===== config.mk =====
export PLATFORM = asap7
export DESIGN_NAME = down_timer_flat
export DESIGN_NICKNAME = d
export VERILOG_FILES = /design/src/rtl/down_timer_if.sv /design/src/rtl/down_timer.sv /design/src/flat_wrapper.sv
export SDC_FILE = /design/constraint.sdc
export NUM_CORES = 1
export LEC_CHECK = 0
export BUFFER_PORTS_ARGS = -buffer_cell BUFx2_ASAP7_75t_R
export CORE_ASPECT_RATIO = 0.7
export CORE_MARGIN = 1
export CORE_UTILIZATION = 47
export CORNER = TC
export CTS_CLUSTER_DIAMETER = 15
export CTS_CLUSTER_SIZE = 14
export DETAILED_ROUTE_END_ITERATION = 10
export PLACE_DENSITY = 0.82
export SLEW_MARGIN = 15
export SYNTH_ARGS = -nofsm -noshare
export SYNTH_HDL_FRONTEND = slang
export SYNTH_SLANG_ARGS = --single-unit

===== constraint.sdc =====
# times in ps, capacitances in fF
create_clock -name clk -period 360 [get_ports clk]
set_clock_uncertainty 10 [all_clocks]
set_input_delay 18 -clock clk [delete_from_list [all_inputs] [get_ports clk]]
set_output_delay 18 -clock clk [all_outputs]
set_load 0.5 [all_outputs]

===== src/rtl/down_timer_if.sv =====
// Control and status bundle for the down_timer block.
// The master side issues load/start/stop/pause requests; the timer reports count, busy and done.
interface down_timer_if #(
    parameter int unsigned WIDTH = 4
);
    logic             load;
    logic [WIDTH-1:0] load_val;
    logic             start;
    logic             stop;
    logic             pause;
    logic             auto_reload;
    logic [WIDTH-1:0] count;
    logic             busy;
    logic             done;

    modport master (
        output load, load_val, start, stop, pause, auto_reload,
        input  count, busy, done
    );

    modport slave (
        input  load, load_val, start, stop, pause, auto_reload,
        output count, busy, done
    );
endinterface : down_timer_if


===== src/rtl/down_timer.sv =====
// Loadable down-counter/timer with one-shot and auto-reload modes, pause and stop.
// Decrements once per clock while running and emits a one-cycle registered done pulse at terminal count.
module down_timer #(
    parameter int unsigned WIDTH = 4
) (
    input  logic        clk,
    input  logic        reset_n,
    down_timer_if.slave bus
);

    typedef enum logic [1:0] {
        IDLE = 2'd0,
        RUN  = 2'd1,
        HOLD = 2'd2
    } state_e;

    localparam logic [WIDTH-1:0] ONE  = WIDTH'(1);
    localparam logic [WIDTH-1:0] ZERO = '0;

    state_e           state_q, state_d;
    logic [WIDTH-1:0] count_q, count_d;
    logic [WIDTH-1:0] reload_q, reload_d;
    logic             done_q, done_d;
    logic             busy_q, busy_d;

    logic count_is_zero;
    logic count_is_one;
    logic reload_enabled;

    assign count_is_zero  = (count_q == ZERO);
    assign count_is_one   = (count_q == ONE);
    assign reload_enabled = bus.auto_reload && (reload_q != ZERO);

    // State register: all state, including the registered busy/done outputs.
    // NOTE: sequential state uses non-blocking assignments so every register samples pre-edge values.
    always_ff @(posedge clk or negedge reset_n) begin
        if (!reset_n) begin
            state_q  <= IDLE;
            count_q  <= '0;
            reload_q <= '0;
            done_q   <= 1'b0;
            busy_q   <= 1'b0;
        end else begin
            state_q  <= state_d;
            count_q  <= count_d;
            reload_q <= reload_d;
            done_q   <= done_d;
            busy_q   <= busy_d;
        end
    end

    // Next-state logic; request priority is load > stop > start > pause > decrement.
    always_comb begin
        // NOTE: every signal gets a default up front so no path through the case infers a latch.
        state_d  = state_q;
        count_d  = count_q;
        reload_d = reload_q;
        done_d   = 1'b0;

        if (bus.load) begin
            count_d  = bus.load_val;
            reload_d = bus.load_val;
            state_d  = IDLE;
        end else if (bus.stop && (state_q != IDLE)) begin
            state_d = IDLE;
        end else begin
            unique case (state_q)
                IDLE: begin
                    if (bus.start) begin
                        if (count_is_zero) begin
                            done_d = 1'b1;
                        end else begin
                            state_d = RUN;
                        end
                    end
                end

                RUN: begin
                    if (bus.pause) begin
                        state_d = HOLD;
                    end else if (count_is_one) begin
                        done_d = 1'b1;
                        if (reload_enabled) begin
                            count_d = reload_q;
                        end else begin
                            count_d = ZERO;
                            state_d = IDLE;
                        end
                    end else if (count_is_zero) begin
                        // Unreachable by construction; park safely rather than wrap.
                        state_d = IDLE;
                    end else begin
                        count_d = count_q - ONE;
                    end
                end

                HOLD: begin
                    if (!bus.pause) begin
                        state_d = RUN;
                    end
                end

                default: begin
                    state_d = IDLE;
                end
            endcase
        end

        busy_d = (state_d == RUN) || (state_d == HOLD);
    end

    // Outputs come straight from registers so they are glitch-free.
    always_comb begin
        bus.count = count_q;
        bus.busy  = busy_q;
        bus.done  = done_q;
    end

endmodule : down_timer


===== src/flat_wrapper.sv =====
// flat-port wrapper written by rule: the top's interface ports become plain ports
module down_timer_flat 
#(
    parameter int unsigned WIDTH = 4
)
  (clk, reset_n, bus_load, bus_load_val, bus_start, bus_stop, bus_pause, bus_auto_reload, bus_count, bus_busy, bus_done);
  down_timer_if #(.WIDTH(WIDTH)) bus_i ();
  input  logic clk;
  input  logic reset_n;
  input wire logic [$bits(bus_i.load)-1:0] bus_load;
  input wire logic [$bits(bus_i.load_val)-1:0] bus_load_val;
  input wire logic [$bits(bus_i.start)-1:0] bus_start;
  input wire logic [$bits(bus_i.stop)-1:0] bus_stop;
  input wire logic [$bits(bus_i.pause)-1:0] bus_pause;
  input wire logic [$bits(bus_i.auto_reload)-1:0] bus_auto_reload;
  output wire logic [$bits(bus_i.count)-1:0] bus_count;
  output wire logic [$bits(bus_i.busy)-1:0] bus_busy;
  output wire logic [$bits(bus_i.done)-1:0] bus_done;
  assign bus_i.load = bus_load;
  assign bus_i.load_val = bus_load_val;
  assign bus_i.start = bus_start;
  assign bus_i.stop = bus_stop;
  assign bus_i.pause = bus_pause;
  assign bus_i.auto_reload = bus_auto_reload;
  assign bus_count = bus_i.count;
  assign bus_busy = bus_i.busy;
  assign bus_done = bus_i.done;
  down_timer #(.WIDTH(WIDTH)) u_core (.clk(clk), .reset_n(reset_n), .bus(bus_i));
endmodule

After elaboration in Yosys (flattened, before gate mapping). Index checks and enable logic that the tools add are counted.

Output and inout port bits: 6. Register bits after elaboration: 12. Bits of input ports: 11.

Eq/ne operators: 8. Reduce and logical (&&, ||, !) cells: 9. Add/sub/neg operators: 1. Mux-type cells: 24.

Operators with widths (number): 2-to-1 mux 4 bit (7); 2-to-1 mux 2 bit (9); 2-to-1 mux 1 bit (6); one-hot mux 2 bit (3 select lines) (1); == test 2 x 1 -> 1 bit, second input constant (2); == test 2 bit, second input constant (2); == test 4 x 1 -> 1 bit, second input constant (1); logical NOT 4 bit (1); != test 2 bit, second input constant (2); AND reduction 4 bit (1); nonzero test 2 bit (2); nonzero test 4 bit (1); subtractor 4 x 1 -> 4 bit, second input constant (1); != test 3 bit, second input constant (1); logical AND 1 bit (2); logical NOT 2 bit (1); one-hot mux 1 bit (2 select lines) (1); logical OR 1 bit (1).

Logic depth before layout (Yosys ltp). Gate-level depths: netlist (run 1).

Depth in word-level cells: 10. Gate-level depth with buffers: 5. Gate-level depth less buffers: 4.

Worst setup path before layout (run 1). OpenSTA, ideal clock, no wires.

Path type: reg-to-reg. Start: register u_core.count_q[3], in the netlist u_core.bus.count[3]. End: register u_core.count_q[1], in the netlist u_core.bus.count[1]. Required time: 329.2 ps. Buffers on the path: 0. Cell stages (with the launch flop): 5. Clock period less this slack: 226.9 ps. Data arrival time: 196.1 ps. Setup slack: 133.1 ps. Path through: DFFASRHQNx1 > AND3x4 > AND4x1 > AO221x1 > AO32x2.

Longest elaborated chain between the ends: 6.

RTL lines: from (decl) (RTL line down_timer.sv:21) `logic [WIDTH-1:0] count_q, count_d;`; from (signal assigned) (RTL line down_timer.sv:45) `count_q <= count_d;`; == test 4 x 1 -> 1 bit (RTL line down_timer.sv:31) `assign count_is_one = (count_q == ONE);`; 2-to-1 mux 4 bit (RTL line down_timer.sv:81) `end else if (count_is_one) begin`; 2-to-1 mux 4 bit (RTL line down_timer.sv:79) `if (bus.pause) begin`; 2-to-1 mux 4 bit (RTL line down_timer.sv:67) `unique case (state_q)`; 2-to-1 mux 4 bit (RTL line down_timer.sv:64) `end else if (bus.stop && (state_q != IDLE)) begin`; 2-to-1 mux 4 bit (RTL line down_timer.sv:60) `if (bus.load) begin`.

Parallel ways exist; a longest one is shown, timed or not. The select of a mux whose other input is x is not followed. A chain may end at the register's enable or synchronous reset.

Worst setup path after layout (run 1).
Start: register u_core.state_q[0]. End: register u_core.count_q[2], in the netlist u_core.bus.count[2].

Longest elaborated chain between the ends: 4.

RTL lines: from (decl) (RTL line down_timer.sv:20) `state_e state_q, state_d;`; from (signal assigned) (RTL line down_timer.sv:44) `state_q <= state_d;`; nonzero test 2 bit (RTL line down_timer.sv:64); logical AND 1 bit (RTL line down_timer.sv:64); != test 2 bit (no source line); AND reduction 4 bit (no source line) (*).

Every way passes the cells marked *; elsewhere a longest branch is shown, timed or not.

==> results of run 1 <==
-- metrics by stage --
stage | worst slack, ps | area [µm²] | std cells | utilization (%)
after floorplan | 133 | 12.6 | 98 | -
after global placement | 107 | 13.9 | 138 | 57.2
after detailed placement | 103 | 13.9 | 138 | 57.2
after CTS | 101 | 14.5 | 147 | 59.9
after global routing | 94.3 | 14.5 | 147 | 59.9
final | 98.0 | 14.5 | 147 | 59.9
-- cells in the mapped netlist (all sizes together) --
| master | instances |
|---|---|
| OA21 | 2 |
| NAND2 | 5 |
| AO221 | 3 |
| BUF | 6 |
| AND5 | 2 |
| AND4 | 5 |
| AOI211 | 1 |
| INV | 15 |
| OA31 | 1 |
| AO211 | 2 |
| AOI21 | 1 |
| OA211 | 2 |
| NAND3 | 1 |
| OAI22 | 1 |
| OR3 | 5 |
| AO21 | 4 |
| TIEHI | 1 |
| OAI21 | 1 |
| NOR2 | 4 |
| OR2 | 1 |
| AO32 | 2 |
| OR4 | 1 |
| XOR2 | 1 |
| AND2 | 5 |
| DFFASRHQN | 12 |
| AND3 | 3 |
-- worst reg2reg max path, delay by kind of cell (launching register included) --
family	cells	stage delay, ps
buffers and inverters	1	29
and+or+nand+nor	1	44
DFF	1	98
AOI/OAI and AO/OA	2	62
-- per-layer routing --
metal / GRT usage, % / up-vias
M1: - / 351
M2: 13.5 / 499
M3: 12.3 / 59
M4: 2.27 / 11
M5: 3.24 / 0
M6: 0 / 0
M7: 0 / -
-- placed cells by master (no fill, tap or decap), types with 2 or more instances in the layout --
cell type,n
AND2x2,5
AO21x1,4
OA211x2,2
NOR2x1,4
BUFx2,25
OR3x1,5
AND5x1,2
AND4x2,3
INVx1,13
AND3x1,2
OA21x2,2
DFFASRHQNx1,12
TIEHIx1,12
AO211x2,2
AO221x1,3
NAND2x1,5
AO32x2,2
AND4x1,2
-- final cells by class --
type	instances	share of cell area [%]
clock buffers	3	1.50
inverters	15	4.81
multi-input cells	53	41.7
flip-flops and latches	12	31.3
well taps	30	6.02
tie cells	12	3.61
repair buffers	22	11.0
-- state kept, by name, summed over array words and instances, names as in the netlist --
signal / count
u_core.bus.done: 1
u_core.bus.count: 4
u_core.bus.busy: 1
u_core.reload_q: 4
u_core.state_q: 2
-- how the worst max path moves through the flow --
stage	startpoint	endpoint	cells after the start
floorplan	u_core.bus.count[3]$_DFFE_PN0P_	u_core.bus.count[1]$_DFFE_PN0P_	4
global placement	u_core.state_q[0]$_DFF_PN0_	u_core.bus.count[1]$_DFFE_PN0P_	4
detailed placement	u_core.state_q[0]$_DFF_PN0_	u_core.bus.count[1]$_DFFE_PN0P_	4
CTS	u_core.state_q[0]$_DFF_PN0_	u_core.bus.count[2]$_DFFE_PN0P_	4
global route	u_core.state_q[0]$_DFF_PN0_	u_core.bus.count[2]$_DFFE_PN0P_	4
finish	u_core.state_q[0]$_DFF_PN0_	u_core.bus.count[2]$_DFFE_PN0P_	4
-- what timing repair did --
action	in CTS	in global routing
endpoints found under the hold margin	14	0
gates resized for setup	0	0
hold buffers	6	0
setup buffers	0	0
-- kinds of logic after synthesis --
family | after synthesis
buf+inv | 21
flops | 12
other cells | 1
compound gates | 20
simple gates | 32
xor+xnor | 1
-- power by group through the flow --
| stage | sequential, mW | combinational [mW] | clock, mW |
|---|---|---|---|
| after detailed placement | 0.0411 | 0.0282 | 0 |
| after global routing | 0.0406 | 0.0309 | 0.0220 |
| final | 0.0403 | 0.0295 | 0.0208 |
| after CTS | 0.0402 | 0.0293 | 0.0212 |
| after global placement | 0.0409 | 0.0279 | 0 |
| after floorplan | 0.0373 | 0.0275 | 0 |
==> out/metrics.csv, run 1 <==
stage;metric;value;unit
timing;whs;1.98;ps
routing;wire_per_inst;1.57;µm
worst_hold_path;whs_endpoint;u_core.reload_q[1]$_DFFE_PN0P_;
worst_setup_path;required;373;ps
cells_and_area;syn_to_final_growth;20.3;%
yosys;synth_area_leaders;DFFASRHQNx1, INVx1, AO211x2;
cells_and_area;multiInputGateArea;6.07;µm²
routing;first_pass_iters;4;
routing;first_iter_violations;30;
cells_and_area;diodes;0;
routing;drtAntennaViolNets;0;
clocking;clock_path_buffers;2;
routing;routed_wl;231;µm
cells_and_area;fin_nets;130;
placement;dp_hpwl;178;µm
worst_setup_path;critPathSlowestCell;DFFASRHQNx1;
routing;dr_wl_m4;23;µm
global_routing;grt_pass1_wl;383;µm
floorplanning;core_area;24.3;µm²
yosys;mappedNetlistArea;12.1;µm²
routing;drcViolationCount;0;
floorplanning;start_util;49.8;%
timing;setup-violations-final;0;
clocking;clock-sinks;12;
worst_setup_path;r2r_cells;4;
yosys;synth_simple_gate_area_share;26.3;%
power_and_ir_drop;vdd_drop_max;1.02;mV
yosys;synth_top_area_cell;DFFASRHQNx1;
routing;wl_m3;102;µm
placement;io_buffers;16;
floorplanning;pin_count;17;
timing;worst_pin_slew;94.0;ps
power_and_ir_drop;p_sw;32.3;µW
power_and_ir_drop;pwr-share-clk;23.0;%
routing;wl_m2;94;µm
yosys;synth_fa_ha_area_share;0;%
yosys;ys_warn_count;1;
yosys;synth_compound_area_share;22.6;%
power_and_ir_drop;combPwrFrac;32.6;%
run_status;status;completed;
job;maxCapViolCount;0;
worst_setup_path;r2r_slack;98;ps
worst_setup_path;worstPathMaxFanout;10;
clocking;root_buffer;BUFx2;
global_routing;first_global_vias;846;
yosys;synth_xor_area_share;1.33;%
worst_setup_path;cp-start-kind;flop;
clocking;clk_pin_slew_worst_paths;22;ps
clocking;h-tree-depth;1;
yosys;synth-seq-cells;12;
cells_and_area;layout-drive-gt1-share;40.2;%
power_and_ir_drop;power;90.5;µW
worst_setup_path;path_class;reg -> reg;
floorplanning;fp.dieH;6.24;µm
power_and_ir_drop;power_leakage;9.04;nW
worst_hold_path;holdPathStages;3;
floorplanning;dieWidth;8.06;µm
power_and_ir_drop;pwr_density_cell;6230;nW/µm²
global_routing;grt_overflow;0;
yosys;synth_seq_area_share;37.6;%
power_and_ir_drop;p_int;58.3;µW
clocking;numCtsBuffers;3;
timing;fmax;3820;MHz
timing;tns;0;ps
timing;finalCritPeriodShare;72.8;%
timing;hold_viol;0;
worst_hold_path;min_from;bus_load_val[1];
power_and_ir_drop;switching_share;35.6;%
floorplanning;rows;15;
yosys;syn_area_per_cell;0.139;µm²
worst_setup_path;worstPathArrival;275;ps
worst_setup_path;reg2reg_from;u_core.state_q[0]$_DFF_PN0_;
routing;detail_route.vias_per_cell;6.26;
cells_and_area;seq_area;4.55;µm²
placement;place.gp.congestion;0.499;
worst_setup_path;critPathTopFamily;flip-flops;
worst_setup_path;r2r-end;u_core.bus.count[2]$_DFFE_PN0P_;
power_and_ir_drop;pwr-share-seq;44.5;%
timing;slew-limit-headroom;70.6;%
timing;maxSlewViolCount;0;
timing;period_needed;262;ps
timing;rsz0062_at_grt;no;
worst_setup_path;slowest_delay;98;ps
yosys;synth_cell_types;32;
clocking;cts_tree;built;
clocking;clock_latency;41;ps
worst_setup_path;endpoint_kind;flop;
global_routing;grt_max_degree;13;
worst_setup_path;crit_chain;INVx2 -> AND3x1 -> AO21x1 -> AO32x2;
worst_hold_path;hold_class;in -> reg;
global_routing;grt_use_total;6.33;%
yosys;synth_cells;87;
routing;dr_total_vias;920;
cells_and_area;fillerInstances;138;
yosys;synth_comb_area_leader;simple AND/OR/NAND/NOR gates;
routing;highest_layer;M5;
floorplanning;die-area;50.3;µm²
yosys;yosys.area.top_type_share;37.6;%
worst_setup_path;worstPathBufferInverterCount;1;
Note: power is estimated with default switching activity, not from simulation.
==> run 2: changes to the inputs <==
PLACE_DENSITY = 0.85   (was 0.82)
clock period = 230 ps   (was 360 ps; I/O delays follow)
==> out/metrics.csv, run 2 (synthesis gave the netlist of run 1 again) <==
stage;metric;value;unit
run_status;status;finished with violations;
run_status;violations;setup timing;
worst_hold_path;holdPathStages;3;
global_routing;first_global_vias;964;
floorplanning;die-area;50.3;µm²
cells_and_area;fin_nets;148;
job;maxCapViolCount;0;
routing;first_pass_iters;2;
global_routing;grt_pass1_wl;415;µm
timing;maxSlewViolCount;0;
worst_hold_path;hold_class;in -> reg;
routing;detail_route.vias_per_cell;6.00;
power_and_ir_drop;power_leakage;11.3;nW
timing;slew-limit-headroom;82.6;%
worst_setup_path;cp-start-kind;flop;
cells_and_area;final_util;66.8;%
worst_setup_path;r2r_slack;-6;ps
clocking;cts_tree;built;
worst_setup_path;path_class;reg -> reg;
floorplanning;rows;15;
worst_setup_path;critPathTopFamily;compound AO/OA/AOI/OAI gates;
routing;wl_m2;84;µm
placement;pre_cts_slack;-2.98;ps
worst_setup_path;endpoint_kind;flop;
cells_and_area;layout-drive-gt1-share;49.3;%
clocking;clock-sinks;12;
cells_and_area;layout_common_cells;BUFx2, INVx1, BUFx3, DFFASRHQNx1, TIEHIx1;
floorplanning;pin_count;17;
worst_setup_path;critPathSlowestCell;DFFASRHQNx1;
routing;drtAntennaViolNets;0;
clocking;numCtsBuffers;3;
floorplanning;core_area;24.3;µm²
worst_setup_path;reg2reg_from;u_core.bus.count[3]$_DFFE_PN0P_;
timing;rsz0062_at_grt;yes;
timing;hold_viol;0;
worst_setup_path;crit_chain;AND3x4 -> OA211x2 -> OAI22x1 -> AO211x2;
clocking;clk_pin_slew_worst_paths;23;ps
timing;setup_slack;-6.46;ps
cells_and_area;design_area;16.2;µm²
routing;dr_total_vias;996;
power_and_ir_drop;pwr_density_cell;10400;nW/µm²
worst_setup_path;worstPathBufferInverterCount;0;
routing;dr_wl_m4;27;µm
clocking;h-tree-depth;1;
cells_and_area;final_common_cell;BUFx2;
placement;dp_hpwl;185;µm
worst_setup_path;required;245;ps
clocking;clock_path_buffers;2;
timing;worst_pin_slew;55.6;ps
cells_and_area;diodes;0;
worst_setup_path;r2r_cells;4;
floorplanning;dieWidth;8.06;µm
placement;place.gp.congestion;0.486;
placement;io_buffers;16;
worst_hold_path;min_from;bus_load_val[3];
placement;postPlaceCellArea;14.8;µm²
clocking;clock_latency;42;ps
cells_and_area;syn_to_final_growth;34.1;%
routing;drcViolationCount;0;
global_routing;grt_overflow;0;
floorplanning;start_util;49.8;%
worst_setup_path;r2r-end;u_core.bus.busy$_DFF_PN0_;
routing;wire_per_inst;1.48;µm
global_routing;grt_max_degree;13;
routing;first_iter_violations;54;
worst_setup_path;slowest_delay;80;ps
timing;setup-violations-final;4;
routing;routed_wl;246;µm
global_routing;grt_use_total;6.69;%
floorplanning;fp.dieH;6.24;µm
timing;finalCritPeriodShare;103;%
worst_setup_path;worstPathMaxFanout;5;
cells_and_area;fillerInstances;128;
clocking;root_buffer;BUFx2;
worst_hold_path;whs_endpoint;u_core.bus.count[3]$_DFFE_PN0P_;
timing;fmax;4230;MHz
routing;wl_m3;126;µm
worst_setup_path;worstPathArrival;252;ps
timing;period_needed;236;ps
power_and_ir_drop;vdd_drop_max;2.10;mV
-- run 2: changes by cell type in the layout (fill, tap and decap cells not counted) --
| cell | before | now |
|---|---|---|
| AND3x1 | 2 | 1 |
| BUFx2 | 25 | 31 |
| BUFx3 | 0 | 12 |
| AND3x2 | 0 | 1 |
| BUFx8 | 0 | 1 |
-- run 2: where the power goes --
| group | total [mW] | internal, mW | leakage [nW] | switching (mW) |
|---|---|---|---|---|
| sequential | 0.0591 | 0.0529 | 2.00 | 0.00614 |
| combinational | 0.0611 | 0.0332 | 8.81 | 0.0278 |
| clock | 0.0490 | 0.0278 | 0.443 | 0.0212 |
-- run 2: layer usage --
metal  vias to the layer above  global-route usage (%)  share of wire (%)
M1                         388                       -                  -
M2                         532                    13.4                 34
M3                          64                    14.7                 51
M4                          12                    2.43                 11
M5                           0                    2.00                3.3
M6                           0                       0                  0
M7                           -                       0                  0
-- run 2: cell type report --
class                   count  area, µm²  area share [%]
tie cells                  12      0.525            3.24
multi-input cells          53       6.08            37.5
inverters                  15      0.700            4.32
repair buffers             40       3.09            19.1
flip-flops and latches     12       4.55            28.1
well taps                  30      0.875            5.40
clock buffers               4      0.394            2.43
-- run 2: worst reg2reg max path, stage delays in order (launching register included) --
cell and delay, ps:
DFFASRHQNx1 80, AND3x4 44, OA211x2 40, OAI22x1 17
AO211x2 30
-- run 2: worst max path at each step --
| stage | from | to | slack, ps | cells after the start |
|---|---|---|---|---|
| 3_5_place_dp | u_core.bus.count[3]$_DFFE_PN0P_ | u_core.bus.count[2]$_DFFE_PN0P_ | -3 | 4 |
| 3_3_place_gp | u_core.bus.count[3]$_DFFE_PN0P_ | u_core.bus.count[1]$_DFFE_PN0P_ | 1 | 4 |
| 4_1_cts | u_core.bus.count[3]$_DFFE_PN0P_ | u_core.bus.count[1]$_DFFE_PN0P_ | -4 | 4 |
| 6_report | u_core.bus.count[3]$_DFFE_PN0P_ | u_core.bus.busy$_DFF_PN0_ | -6 | 4 |
| 2_1_floorplan | u_core.bus.count[3]$_DFFE_PN0P_ | u_core.bus.count[1]$_DFFE_PN0P_ | 3 | 4 |
| 5_1_grt | u_core.bus.count[3]$_DFFE_PN0P_ | u_core.bus.busy$_DFF_PN0_ | -7 | 4 |
-- run 2: repair_timing --
item | in CTS | in global routing
endpoints found under the setup margin | 4 | 5
hold endpoints to repair | 20 | 1
pin swaps | 3 | 1
hold buffers | 11 | 1
setup buffers | 1 | 0
resized for setup | 0 | 1
-- run 2: stage by stage --
stage	hold WS (ps)	total power [mW]	cells	TNS, ps
3_3_place_gp	7.27	0.116	149	0
4_1_cts	1.06	0.169	165	-6.68
2_1_floorplan	-19.7	0.101	98	0
3_5_place_dp	7.21	0.117	149	-6.13
6_report	2.89	0.169	166	-18.9
5_1_grt	2.29	0.175	166	-23.3
==> run 3: changes to the inputs <==
CTS_BUF_LIST = BUFx4_ASAP7_75t_R BUFx8_ASAP7_75t_R BUFx16f_ASAP7_75t_R   (was default)
==> out/metrics.csv, run 3 (synthesis gave the netlist of run 1 again) <==
stage;metric;value;unit
worst_setup_path;path_class;reg -> reg;
floorplanning;core_area;24.3;µm²
cells_and_area;syn_to_final_growth;36.5;%
global_routing;grt_max_degree;13;
routing;detail_route.vias_per_cell;5.98;
timing;maxSlewViolCount;0;
worst_setup_path;reg2reg_from;u_core.bus.count[3]$_DFFE_PN0P_;
worst_setup_path;worstPathArrival;255;ps
clocking;root_buffer;BUFx4;
cells_and_area;fin_nets;151;
global_routing;grt_use_total;6.75;%
clocking;clock_latency;49;ps
clocking;numCtsBuffers;3;
floorplanning;die-area;50.3;µm²
cells_and_area;final_util;68.0;%
routing;wl_m3;120;µm
placement;dp_cells;149;
placement;io_buffers;16;
worst_setup_path;worstPathBufferInverterCount;0;
power_and_ir_drop;power;180;µW
run_status;status;finished with violations;
clocking;h-tree-depth;1;
worst_setup_path;r2r_slack;-3;ps
power_and_ir_drop;pwr_density_cell;10900;nW/µm²
worst_hold_path;min_from;bus_load;
timing;rsz0062_at_grt;yes;
floorplanning;rows;15;
routing;wl_m2;86;µm
timing;slew-limit-headroom;82.8;%
floorplanning;pin_count;17;
worst_hold_path;holdPathStages;3;
timing;whs;3.38;ps
global_routing;first_global_vias;991;
worst_setup_path;worstPathMaxFanout;5;
worst_hold_path;whs_endpoint;u_core.bus.count[0]$_DFFE_PN0P_;
cells_and_area;diodes;0;
cells_and_area;final_common_cell;BUFx2;
placement;pre_cts_slack;-2.98;ps
worst_setup_path;critPathTopFamily;flip-flops;
routing;drcViolationCount;0;
placement;dp_hpwl;185;µm
worst_setup_path;r2r-end;u_core.bus.count[1]$_DFFE_PN0P_;
routing;routed_wl;246;µm
worst_setup_path;endpoint_kind;flop;
floorplanning;start_util;49.8;%
worst_hold_path;hold_class;in -> reg;
routing;first_iter_violations;46;
worst_setup_path;slowest_delay;76;ps
power_and_ir_drop;vdd_drop_max;2.57;mV
clocking;clk_pin_slew_worst_paths;17;ps
global_routing;grt_overflow;0;
routing;dr_total_vias;1011;
worst_setup_path;crit_chain;AND3x4 -> AND4x1 -> AO221x1 -> AO32x2;
routing;highest_layer;M5;
timing;setup-violations-final;2;
floorplanning;fp.dieH;6.24;µm
floorplanning;dieWidth;8.06;µm
routing;dr_wl_m4;29;µm
cells_and_area;layout-drive-gt1-share;49.6;%
worst_setup_path;cp-start-kind;flop;
timing;period_needed;233;ps
clocking;clock-sinks;12;
job;maxCapViolCount;0;
clocking;cts_tree;built;
timing;worst_pin_slew;55.1;ps
cells_and_area;fillerInstances;127;
routing;wire_per_inst;1.46;µm
worst_setup_path;r2r_cells;4;
placement;place.gp.congestion;0.486;
timing;finalCritPeriodShare;101;%
timing;fmax;4280;MHz
routing;first_pass_iters;2;
routing;drtAntennaViolNets;0;
global_routing;grt_pass1_wl;421;µm
worst_setup_path;required;252;ps
cells_and_area;stdcell_count;169;
run_status;violations;setup timing;
clocking;cts-resized-gates;0;
timing;hold_viol;0;
worst_setup_path;critPathSlowestCell;DFFASRHQNx1;
clocking;clock_path_buffers;2;
power_and_ir_drop;power_leakage;11.6;nW
cells_and_area;layout_common_cells;BUFx2, INVx1, BUFx3, DFFASRHQNx1, TIEHIx1;
timing;setup_slack;-3.40;ps
## run 3: worst min-delay path, stage by stage
cell and delay, ps:
BUFx2 16, BUFx3 23, OA31x2 26
## run 3: area by class of cell
class	instances	area, µm²	area share [%]
Inverter	15	0.700	4.24
Timing Repair Buffer	43	3.31	20.1
Clock buffer	4	0.481	2.92
Tap cell	30	0.875	5.30
Multi-Input combinational cell	53	6.07	36.7
Sequential cell	12	4.55	27.6
Tie cell	12	0.525	3.18
## run 3: what timing repair did
item	4_1_cts	5_1_grt
pin swaps	3	0
setup buffers	1	0
hold buffers	15	0
setup endpoints to repair	4	3
cloned	0	0
endpoints found under the hold margin	21	0
## run 3: through the flow
stage          instance area [µm²]  setup TNS (ps)
3_3_place_gp                  14.8               0
5_1_grt                       16.5           -13.8
6_report                      16.5           -5.81
2_1_floorplan                 12.6               0
4_1_cts                       16.5           -4.24
3_5_place_dp                  14.8           -6.13
## run 3: per-layer routing
| metal | vias to the layer above | global-route usage [%] |
|---|---|---|
| M2 | 538 | 13.8 |
| M6 | 0 | 0 |
| M4 | 10 | 2.43 |
| M1 | 394 | - |
| M7 | - | 0 |
| M3 | 69 | 14.5 |
| M5 | 0 | 2.19 |
## run 3: worst max-delay path by stage
| stage | slack [ps] | endpoint | from | cells past startpoint |
|---|---|---|---|---|
| 2_1_floorplan | 3 | u_core.bus.count[1]$_DFFE_PN0P_ | u_core.bus.count[3]$_DFFE_PN0P_ | 4 |
| 3_3_place_gp | 1 | u_core.bus.count[1]$_DFFE_PN0P_ | u_core.bus.count[3]$_DFFE_PN0P_ | 4 |
| 3_5_place_dp | -3 | u_core.bus.count[2]$_DFFE_PN0P_ | u_core.bus.count[3]$_DFFE_PN0P_ | 4 |
| 4_1_cts | -3 | u_core.bus.count[1]$_DFFE_PN0P_ | u_core.bus.count[3]$_DFFE_PN0P_ | 4 |
| 5_1_grt | -7 | u_core.bus.count[1]$_DFFE_PN0P_ | u_core.bus.count[3]$_DFFE_PN0P_ | 4 |
| 6_report | -3 | u_core.bus.count[1]$_DFFE_PN0P_ | u_core.bus.count[3]$_DFFE_PN0P_ | 4 |
## run 3: power breakdown
| group | internal, mW | leakage (nW) | total [mW] | switching (mW) |
|---|---|---|---|---|
| Combinational | 0.0338 | 8.97 | 0.0619 | 0.0280 |
| Sequential | 0.0531 | 2.00 | 0.0592 | 0.00610 |
| Clock | 0.0379 | 0.597 | 0.0593 | 0.0214 |
| Total | 0.125 | 11.6 | 0.180 | 0.0555 |
